<file path="src/rtl/adder_operand_ctrl_pkg.sv">
// Shared constants for the two-operand entry controller: mode encoding, data widths,
// button indices and the small helpers used by the top-level FSM.
package adder_operand_ctrl_pkg;

  localparam int OP_W   = 8;
  localparam int DISP_W = 9;

  typedef logic [1:0] mode_t;

  localparam mode_t EDIT_A = 2'd0;
  localparam mode_t EDIT_B = 2'd1;
  localparam mode_t SHOW   = 2'd2;

  localparam int BTN_UP   = 0;
  localparam int BTN_DOWN = 1;
  localparam int BTN_SEL  = 2;
  localparam int BTN_CLR  = 3;
  localparam int NUM_BTN  = 4;

  function automatic mode_t next_mode(input mode_t m);
    case (m)
      EDIT_A:  return EDIT_B;
      EDIT_B:  return SHOW;
      default: return EDIT_A;
    endcase
  endfunction

  // The sum is formed at display width so the carry out of the 8-bit add is kept.
  function automatic logic [DISP_W-1:0] disp_mux(input mode_t m,
                                                 input logic [OP_W-1:0] a,
                                                 input logic [OP_W-1:0] b);
    case (m)
      EDIT_A:  return {1'b0, a};
      EDIT_B:  return {1'b0, b};
      SHOW:    return DISP_W'(a) + DISP_W'(b);
      default: return '0;
    endcase
  endfunction

endpackage

</file>
<file path="src/rtl/adder_operand_ctrl_if.sv">
// Button inputs and display/operand outputs of the operand controller.
// master = button/display side, slave = controller.
interface adder_operand_ctrl_if;
  import adder_operand_ctrl_pkg::*;

  logic              btn_sel;
  logic              btn_up;
  logic              btn_down;
  logic              btn_clr;
  logic [DISP_W-1:0] disp_val;
  logic [OP_W-1:0]   op_a;
  logic [OP_W-1:0]   op_b;
  mode_t             mode;

  modport master (
    output btn_sel, btn_up, btn_down, btn_clr,
    input  disp_val, op_a, op_b, mode
  );

  modport slave (
    input  btn_sel, btn_up, btn_down, btn_clr,
    output disp_val, op_a, op_b, mode
  );
endinterface

</file>
<file path="src/rtl/adder_operand_ctrl_btn_debounce.sv">
// One raw button: 2-flop synchronizer, stable-level debouncer and registered press pulse.
// The level output exists only when ADDER_OPERAND_AUTO_REPEAT_EN is defined.
module btn_debounce #(
  parameter int DEBOUNCE_CNT = 1_000_000
) (
  input  logic clk,
  input  logic reset,
  input  logic btn_i,
`ifdef ADDER_OPERAND_AUTO_REPEAT_EN
  output logic level_o,
`endif
  output logic press_o
);

  localparam int CNT_W = $clog2(DEBOUNCE_CNT + 1);

  logic             sync1_q, sync2_q;
  logic             level_q, level_d;
  logic             level_prev_q;
  logic             press_q;
  logic [CNT_W-1:0] cnt_q, cnt_d;

  // Any sample matching the accepted level restarts the count, so bounces never accumulate.
  always_comb begin
    level_d = level_q;
    cnt_d   = '0;
    if (sync2_q != level_q) begin
      if (cnt_q == CNT_W'(DEBOUNCE_CNT)) begin
        level_d = sync2_q;
      end else begin
        cnt_d = cnt_q + CNT_W'(1);
      end
    end
  end

  always_ff @(posedge clk) begin
    if (reset) begin
      sync1_q      <= 1'b0;
      sync2_q      <= 1'b0;
      level_q      <= 1'b0;
      level_prev_q <= 1'b0;
      press_q      <= 1'b0;
      cnt_q        <= '0;
    end else begin
      sync1_q      <= btn_i;
      sync2_q      <= sync1_q;
      level_q      <= level_d;
      cnt_q        <= cnt_d;
      level_prev_q <= level_q;
      press_q      <= level_q & ~level_prev_q;
    end
  end

  assign press_o = press_q;
`ifdef ADDER_OPERAND_AUTO_REPEAT_EN
  assign level_o = level_q;
`endif

endmodule

</file>
<file path="src/rtl/adder_operand_ctrl.sv">
// Operand entry controller: debounced buttons drive an EDIT_A/EDIT_B/SHOW FSM and two
// 8-bit operands; define ADDER_OPERAND_AUTO_REPEAT_EN to add hold-to-repeat on up/down.
module adder_operand_ctrl
  import adder_operand_ctrl_pkg::*;
#(
  parameter int DEBOUNCE_CNT = 1_000_000,
  parameter int REPEAT_DELAY = 50_000_000,
  parameter int REPEAT_RATE  = 10_000_000
) (
  input  logic                 clk,
  input  logic                 reset,
  adder_operand_ctrl_if.slave  bus
);

  logic [NUM_BTN-1:0] btn_raw;
  logic [NUM_BTN-1:0] press;

  mode_t             mode_q, mode_d;
  logic [OP_W-1:0]   op_a_q, op_a_d;
  logic [OP_W-1:0]   op_b_q, op_b_d;
  logic [DISP_W-1:0] disp_q;
  logic              step_up, step_dn;

  assign btn_raw[BTN_UP]   = bus.btn_up;
  assign btn_raw[BTN_DOWN] = bus.btn_down;
  assign btn_raw[BTN_SEL]  = bus.btn_sel;
  assign btn_raw[BTN_CLR]  = bus.btn_clr;

`ifdef ADDER_OPERAND_AUTO_REPEAT_EN
  logic [NUM_BTN-1:0] level;
`endif

  genvar gi;
  generate
    for (gi = 0; gi < NUM_BTN; gi++) begin : g_btn
      btn_debounce #(
        .DEBOUNCE_CNT(DEBOUNCE_CNT)
      ) u_db (
        .clk    (clk),
        .reset  (reset),
        .btn_i  (btn_raw[gi]),
`ifdef ADDER_OPERAND_AUTO_REPEAT_EN
        .level_o(level[gi]),
`endif
        .press_o(press[gi])
      );
    end
  endgenerate

`ifdef ADDER_OPERAND_AUTO_REPEAT_EN
  localparam int REP_MAX = (REPEAT_DELAY > REPEAT_RATE) ? REPEAT_DELAY : REPEAT_RATE;
  localparam int REP_W   = $clog2(REP_MAX + 1);

  logic             rep_armed_q, rep_armed_d;
  logic             rep_first_q, rep_first_d;
  logic             rep_dn_q, rep_dn_d;
  logic [REP_W-1:0] rep_cnt_q, rep_cnt_d;
  logic [REP_W-1:0] rep_lim;
  logic             editing, rep_held, rep_hit, rep_step;

  assign editing  = (mode_q == EDIT_A) || (mode_q == EDIT_B);
  assign rep_held = rep_dn_q ? level[BTN_DOWN] : level[BTN_UP];
  assign rep_lim  = rep_first_q ? REP_W'(REPEAT_DELAY - 1) : REP_W'(REPEAT_RATE - 1);
  assign rep_hit  = (rep_cnt_q == rep_lim);
  assign rep_step = rep_armed_q & rep_held & editing & rep_hit & ~(|press);

  // Every press re-arms or kills the repeat; only a lone up/down press in an edit mode arms it.
  always_comb begin
    rep_armed_d = rep_armed_q;
    rep_first_d = rep_first_q;
    rep_dn_d    = rep_dn_q;
    rep_cnt_d   = rep_cnt_q;
    if (|press) begin
      rep_armed_d = editing & ~press[BTN_CLR] & ~press[BTN_SEL]
                  & (press[BTN_UP] ^ press[BTN_DOWN]);
      rep_first_d = 1'b1;
      rep_dn_d    = press[BTN_DOWN];
      rep_cnt_d   = '0;
    end else if (rep_armed_q && rep_held && editing) begin
      if (rep_hit) begin
        rep_cnt_d   = '0;
        rep_first_d = 1'b0;
      end else begin
        rep_cnt_d = rep_cnt_q + REP_W'(1);
      end
    end else begin
      rep_armed_d = 1'b0;
      rep_cnt_d   = '0;
    end
  end

  always_ff @(posedge clk) begin
    if (reset) begin
      rep_armed_q <= 1'b0;
      rep_first_q <= 1'b0;
      rep_dn_q    <= 1'b0;
      rep_cnt_q   <= '0;
    end else begin
      rep_armed_q <= rep_armed_d;
      rep_first_q <= rep_first_d;
      rep_dn_q    <= rep_dn_d;
      rep_cnt_q   <= rep_cnt_d;
    end
  end
`endif

  always_comb begin
    mode_d  = mode_q;
    op_a_d  = op_a_q;
    op_b_d  = op_b_q;
    step_up = 1'b0;
    step_dn = 1'b0;
    if (press[BTN_CLR]) begin
      mode_d = EDIT_A;
      op_a_d = '0;
      op_b_d = '0;
    end else if (press[BTN_SEL]) begin
      mode_d = next_mode(mode_q);
    end else begin
      step_up = press[BTN_UP] & ~press[BTN_DOWN];
      step_dn = press[BTN_DOWN] & ~press[BTN_UP];
`ifdef ADDER_OPERAND_AUTO_REPEAT_EN
      step_up = step_up | (rep_step & ~rep_dn_q);
      step_dn = step_dn | (rep_step & rep_dn_q);
`endif
      if (mode_q == EDIT_A) begin
        if (step_up)      op_a_d = op_a_q + OP_W'(1);
        else if (step_dn) op_a_d = op_a_q - OP_W'(1);
      end else if (mode_q == EDIT_B) begin
        if (step_up)      op_b_d = op_b_q + OP_W'(1);
        else if (step_dn) op_b_d = op_b_q - OP_W'(1);
      end
    end
  end

  always_ff @(posedge clk) begin
    if (reset) begin
      mode_q <= EDIT_A;
      op_a_q <= '0;
      op_b_q <= '0;
      disp_q <= '0;
    end else begin
      mode_q <= mode_d;
      op_a_q <= op_a_d;
      op_b_q <= op_b_d;
      disp_q <= disp_mux(mode_q, op_a_q, op_b_q);
    end
  end

  assign bus.mode     = mode_q;
  assign bus.op_a     = op_a_q;
  assign bus.op_b     = op_b_q;
  assign bus.disp_val = disp_q;

endmodule

</file>
<file path="src/flat_wrapper.sv">
// flat-port wrapper written by rule: the top's interface ports become plain ports
module adder_operand_ctrl_flat import adder_operand_ctrl_pkg::*;
#(
  parameter int DEBOUNCE_CNT = 1_000_000,
  parameter int REPEAT_DELAY = 50_000_000,
  parameter int REPEAT_RATE  = 10_000_000
)
  (clk, reset, bus_btn_sel, bus_btn_up, bus_btn_down, bus_btn_clr, bus_disp_val, bus_op_a, bus_op_b, bus_mode);
  adder_operand_ctrl_if bus_i ();
  input  logic clk;
  input  logic reset;
  input wire logic [$bits(bus_i.btn_sel)-1:0] bus_btn_sel;
  input wire logic [$bits(bus_i.btn_up)-1:0] bus_btn_up;
  input wire logic [$bits(bus_i.btn_down)-1:0] bus_btn_down;
  input wire logic [$bits(bus_i.btn_clr)-1:0] bus_btn_clr;
  output wire logic [$bits(bus_i.disp_val)-1:0] bus_disp_val;
  output wire logic [$bits(bus_i.op_a)-1:0] bus_op_a;
  output wire logic [$bits(bus_i.op_b)-1:0] bus_op_b;
  output wire logic [$bits(bus_i.mode)-1:0] bus_mode;
  assign bus_i.btn_sel = bus_btn_sel;
  assign bus_i.btn_up = bus_btn_up;
  assign bus_i.btn_down = bus_btn_down;
  assign bus_i.btn_clr = bus_btn_clr;
  assign bus_disp_val = bus_i.disp_val;
  assign bus_op_a = bus_i.op_a;
  assign bus_op_b = bus_i.op_b;
  assign bus_mode = bus_i.mode;
  adder_operand_ctrl #(.DEBOUNCE_CNT(DEBOUNCE_CNT), .REPEAT_DELAY(REPEAT_DELAY), .REPEAT_RATE(REPEAT_RATE)) u_core (.clk(clk), .reset(reset), .bus(bus_i));
endmodule
</file>
<file path="config.mk">
export PLATFORM = ihp-sg13g2
export DESIGN_NAME = adder_operand_ctrl_flat
export DESIGN_NICKNAME = d
export VERILOG_FILES = /design/src/rtl/adder_operand_ctrl_pkg.sv /design/src/rtl/adder_operand_ctrl_if.sv /design/src/rtl/adder_operand_ctrl_btn_debounce.sv /design/src/rtl/adder_operand_ctrl.sv /design/src/flat_wrapper.sv
export SDC_FILE = /design/constraint.sdc
export NUM_CORES = 1
export LEC_CHECK = 0
export BUFFER_PORTS_ARGS = -buffer_cell sg13g2_buf_2
export CAP_MARGIN = 20
export CORE_UTILIZATION = 45
export DETAILED_ROUTE_END_ITERATION = 12
export GPL_TIMING_DRIVEN = 0
export PLACE_DENSITY = 0.59
export SLEW_MARGIN = 30
export SYNTH_ARGS = -nofsm -noshare
export SYNTH_HDL_FRONTEND = slang
export SYNTH_HIERARCHICAL = 1
export SYNTH_SLANG_ARGS = --single-unit
</file>
<file path="constraint.sdc">
create_clock -name clk -period 2.1 [get_ports clk]
set_input_delay 0 -clock clk [delete_from_list [all_inputs] [get_ports clk]]
set_output_delay 0 -clock clk [all_outputs]
set_load 0.03 [all_outputs]
</file>
==> Yosys cells after proc, flatten, opt, wreduce, memory -nomap -nowiden <==
Cells that the tools add are included.
{ "totals": {"regBits": 127, "input_bits": 6, "out_inout_bits": 27, "word_cells": 84} }
{ "classes": {"n_addsub": 9, "eq_ne": 10, "mux": 6, "bitwise_logic": 18, "n_reduce_logical": 13} }
{ "op_table": {"columns": ["operator", "count"], "rows": [
  ["$add 20x1->20 const B", 4],
  ["$eq 20x20->1 const B", 4],
  ["$mux 8", 4],
  ["$pmux 9 s3", 1],
  ["$add 8x1->8 const B", 2],
  ["$sub 8x1->8 const B", 2],
  ["$not 1->1", 12],
  ["$reduce_or 3->1", 4],
  ["$add 8x8->9", 1],
  ["$reduce_and 2->1", 4],
  ["$and 1x1->1", 6],
  ["$ne 1x1->1", 4],
  ["$pmux 2 s2", 1],
  ["$reduce_and 4->1", 1],
  ["$reduce_and 3->1", 1],
  ["$eq 2x1->1 const B", 1],
  ["$eq 2x2->1 const B", 1],
  ["$logic_not 2->1", 1],
  ["$reduce_bool 2->1", 1],
  ["$reduce_or 2->1", 1]
]} }

==> Longest topological paths before layout <==
{ "logic_depth": {"word_depth": 4, "ltp_mapped": 9} }

==> Hierarchy <==
Netlist, hierarchy kept.
{ "by_module_without_submodules": {"columns": ["module", "instances", "cells_per_inst", "area_each_um2", "seq_area_each_um2"], "rows": [
  ["btn_debounce", 4, 114, 2106.5, 1224.7],
  ["adder_operand_ctrl", 1, 248, 3588.5, 1322.7]
]} }

==> Worst setup path before layout <==
Ideal clock, no wire load.
{ "synth_path": {"path_kind": "reg-to-reg", "startpoint": "reg u_core.op_b_q[1] (netlist: u_core/bus.op_b[1])", "endpoint": "reg u_core.disp_q[5] (netlist: u_core/bus.disp_val[5])", "setup_time_ps": 124, "arrival_time_ps": 1327, "t_required_ps": 1976, "slack_ps": 650, "stages_incl_launch_ff": 10, "synth_period_minus_slack_ps": 1450, "path_cell_list": "dfrbpq_1 -> buf_16 -> nor2_2 -> or3_1 -> buf_4 -> a221oi_1 -> nor2_1 -> mux2_1 -> nand4_1 -> a21oi_1"} }
{ "synth_between": {"elab_chain_cells": 2} }
{ "synth_lines": {"columns": ["element", "line_no", "text"], "rows": [
  ["start, declared", "adder_operand_ctrl.sv:20", "logic [OP_W-1:0] op_b_q, op_b_d;"],
  ["start signal, assigned", "adder_operand_ctrl.sv:145", "op_b_q <= op_b_d;"],
  ["$add 8x8->9", "adder_operand_ctrl_pkg.sv:35", "SHOW: return DISP_W'(a) + DISP_W'(b);"],
  ["$pmux 9 s3", "adder_operand_ctrl_pkg.sv:32", "case (m)"],
  ["end signal, assigned", "adder_operand_ctrl.sv:146", "disp_q <= disp_mux(mode_q, op_a_q, op_b_q);"],
  ["end, declared", "adder_operand_ctrl.sv:21", "logic [DISP_W-1:0] disp_q;"]
]} }
No other way between the ends.
A chain may end at the register's enable or synchronous reset.

==> Final worst setup path <==
{ "layout_path": {"startpoint": "in reset", "endpoint": "reg u_core.op_a_q[7] (netlist: u_core/bus.op_a[7])"} }
{ "layout_between": {"elab_chain_cells": 1} }
{ "layout_lines": {"columns": ["element", "line_no", "text"], "rows": [
  ["start, declared", "flat_wrapper.sv:11", "input logic reset;"],
  ["$reduce_or 2->1 (no source line)", null, null],
  ["end signal, assigned", "adder_operand_ctrl.sv:144", "op_a_q <= op_a_d;"],
  ["end, declared", "adder_operand_ctrl.sv:19", "logic [OP_W-1:0] op_a_q, op_a_d;"]
]} }
No other way between the ends.

==> results by group <==
Outcome
  – Status: finished, violations left
  – Failing checks: fanout limit

Timing
  – RSZ-0062 raised after global routing: no
  – Slew Limit Fails: 0
  – Final Hold Viols: 0
  – Skew final: 0.00534 ns
  – Relative slew slack: 80.9%
  – Final setup viols: 0
  – Fmax achieved: around 0.59 GHz
  – Setup TNS Final: 0 ns
  – Slew @ Worst Pin: 0.479 ns
  – Final Worst Setup Slack: a little under 0.4 ns
  – Tcrit/Tclk final: 81.2%
  – Fin crit period: 1.71 ns
  – Max-fanout violation count: 1

Placement
  – IO buf count: 32
  – DP Worst Slack: 0.309 ns
  – Placed inst area: 13400 sq um
  – Placer Congestion: 0.444
  – Placed wire-length estimate: 14000 um

Yosys
  – Register area share after synthesis: around half
  – Seq cells post-synth: roughly 130
  – Cell count after synthesis: 704
  – Dominant cell by count in the synthesized netlist: nor2_1
  – Ys Warns: 8
  – Synth top cells by count: 128 x nor2_1, 127 x dfrbpq_1, 60 x xnor2_1
  – Count of cell types in the netlist: 35
  – Syn avg cell area: around 17 sq um
  – Yosys top cell area share: 51.8%
  – Largest cells by area after synthesis: dfrbpq_1 52%, nor2_1 7.7%, xnor2_1 7.2%
  – Mapped Area: 12000 sq um
  – Primary FF master, synth: dfrbpq_1
  – Synth area leader: dfrbpq_1

Drt
  – DRT iter0 DRCs: 271
  – Pre-antenna DRT Iters: 5
  – Metal3 Routed Length: 7840 um
  – DR WL/cell: 20.5 um
  – Drt via density: around 5.5
  – Via count: around 5100
  – Metal2 WL: 11200 um
  – Metal4 wire length: 315 um
  – DRC viols: 0
  – Post-Route WL: roughly 19000 um
  – Final ANT Viol Nets: 0

Clock tree
  – Hold_buf cts: 5
  – Clock Path Buffers: 3
  – Worst skew pair latency: 0.37 ns
  – Cts bufs inserted: 49
  – CTS tree: built
  – PostCTS Resize Cnt: 0
  – Worst-path clk slew: 0.02 ns
  – Root Buffer: buf_8
  – Setup bufs post-CTS: 0
  – Clock Sinks: about 130
  – H-tree depth: 5

Power
  – Power Density: 434 nW/um^2
  – Proportion of power drawn by combinational gates: 1.0%
  – Power Internal: 5.56 mW
  – Sw Ratio: 14.4%
  – VDD IR max: 11.4 mV
  – Leak: approximately 750 nW
  – Psw: ~0.94 mW
  – Sequential fraction of design power: roughly half
  – Clock power share: 48.3%

Critical path
  – Setup crit start kind: primary input
  – Worst Path Arrival: 1.95 ns
  – Data required, critical path: between 2 and 2.5 ns
  – CP max FO: 8
  – Worst setup EP type: register
  – Critical path type: in -> reg

Floorplan
  – Total die area: 39400 sq um
  – Die height: 198 um
  – Tap cells: 0
  – Io pins: 33
  – Starting Density: ~47%
  – Row cnt: 42
  – Core area: 25800 sq um
  – Die X: 198 um

Layout
  – Area Overhead vs Synth: 24.8%
  – Final net count: approximately 950
  – Share of layout cells above drive strength 1: 10.8%
  – # diodes: 0
  – # fillers: 1393
  – Design Area, Final: 15000 sq um
  – Post-layout util: 58.0%

Global route
  – Total Routing Usage GR: 6.87%
  – Initial antenna violation count: 0
  – First-pass GRT wire length: about 32000 um
  – Congestion Overflow GR: 0
  – Largest net degree at the start of global routing: 17
  – Vias in the first global route: 5237

Worst hold path
  – Worst hold path class: in -> reg

Flow run
  – Max Cap Viol: 0
worst paths after layout:
kind | startpoint | to | slack, ns | cells after the start
worst max-delay path | reset | u_core/bus.op_a[7] | 0.39 | 12
worst min-delay path | bus_btn_clr | u_core/g_btn[3].u_db/sync1_q | 0.16 | 3
worst max register to register | u_core/bus.op_b[1] | u_core/bus.disp_val[5] | 0.40 | 9
worst min register to register | u_core/g_btn[1].u_db/level_prev_q | u_core/g_btn[1].u_db/press_o | 0.22 | 1
placed cells by master, fill, tap and decap left out, types with 11 or more instances in the layout:
master	count
nand2_1	48
buf_8	34
o21ai_1	25
tiehi	127
xor2_1	43
nor3_1	19
xnor2_1	60
dfrbpq_1	127
nor2b_1	20
buf_2	35
nand3_1	31
nor4_1	36
inv_1	26
nor2_1	128
buf_1	45
a21oi_1	22
buf_16	17
and3_1	11
layer usage:
metal / track usage, % / vias to the layer above / part of all wire [%]
Metal5: 0 / - / 0
Metal4: 0 / 0 / 1.6
Metal3: 10.2 / 87 / 41
Metal2: 18.1 / 2230 / 58
Metal1: - / 2827 / -
power groups by stage:
stage	registers [mW]	clock network, mW	logic, mW
after floorplan	3.32	0	0.0396
after global placement	3.32	0	0.0524
after detailed placement	3.32	0	0.0570
after CTS	3.29	3.19	0.0629
after global routing	3.29	3.31	0.0766
final	3.29	3.14	0.0657
layout make-up:
type / count / area (sq um) / share of cell area [%]
inverters: 26 / 143 / 0.956
repair buffers: 66 / 582 / 3.88
clock inverters: 1 / 5.44 / 0.0363
multi-input cells: 516 / 5270 / 35.2
plain buffers: 30 / 343 / 2.29
clock buffers: 49 / 1500 / 10.0
flip-flops and latches: 127 / 6220 / 41.5
tie cells: 127 / 922 / 6.15
through the flow:
step	total power [mW]	cells	hold WS, ns
3_5_place_dp	3.37	887	0.153
4_1_cts	6.54	942	0.138
6_report	6.50	942	0.163
3_3_place_gp	3.37	858	0.154
2_1_floorplan	3.36	826	0.0527
5_1_grt	6.68	942	0.136
critical path: stages:
cell and delay [ns]:
dlygate4sd3_1 0.36, buf_2 0.08, buf_1 0.17, buf_1 0.21, buf_4 0.15, buf_1 0.19
or2_1 0.13, buf_1 0.08, buf_1 0.19, buf_1 0.14, buf_1 0.18, nor2_1 0.08
sequential cells by signal, summed over array words and instances, names as in the netlist:
signal,cells
u_core/bus.disp_val,9
u_core/bus.mode,2
u_core/bus.op_a,8
u_core/bus.op_b,8
u_core/g_btn.u_db/cnt_q,80
u_core/g_btn.u_db/level_prev_q,4
u_core/g_btn.u_db/level_q,4
u_core/g_btn.u_db/press_o,4
u_core/g_btn.u_db/sync1_q,4
u_core/g_btn.u_db/sync2_q,4
logic make-up (layout without fill, tap and decap cells):
| group | Yosys count | count (layout) | synth area share [%] |
|---|---|---|---|
| XOR/XNOR | 103 | 103 | 12.4 |
| AND/OR/NAND/NOR | 346 | 346 | 25.6 |
| flip-flops | 127 | 127 | 51.8 |
| AO/OA/AOI/OAI | 61 | 61 | 4.94 |
| buffers and inverters | 56 | 172 | 4.05 |
| other | 5 | 127 | 0.302 |
| multiplexers | 6 | 6 | 0.906 |
Note: power is estimated with default switching activity, not from simulation.
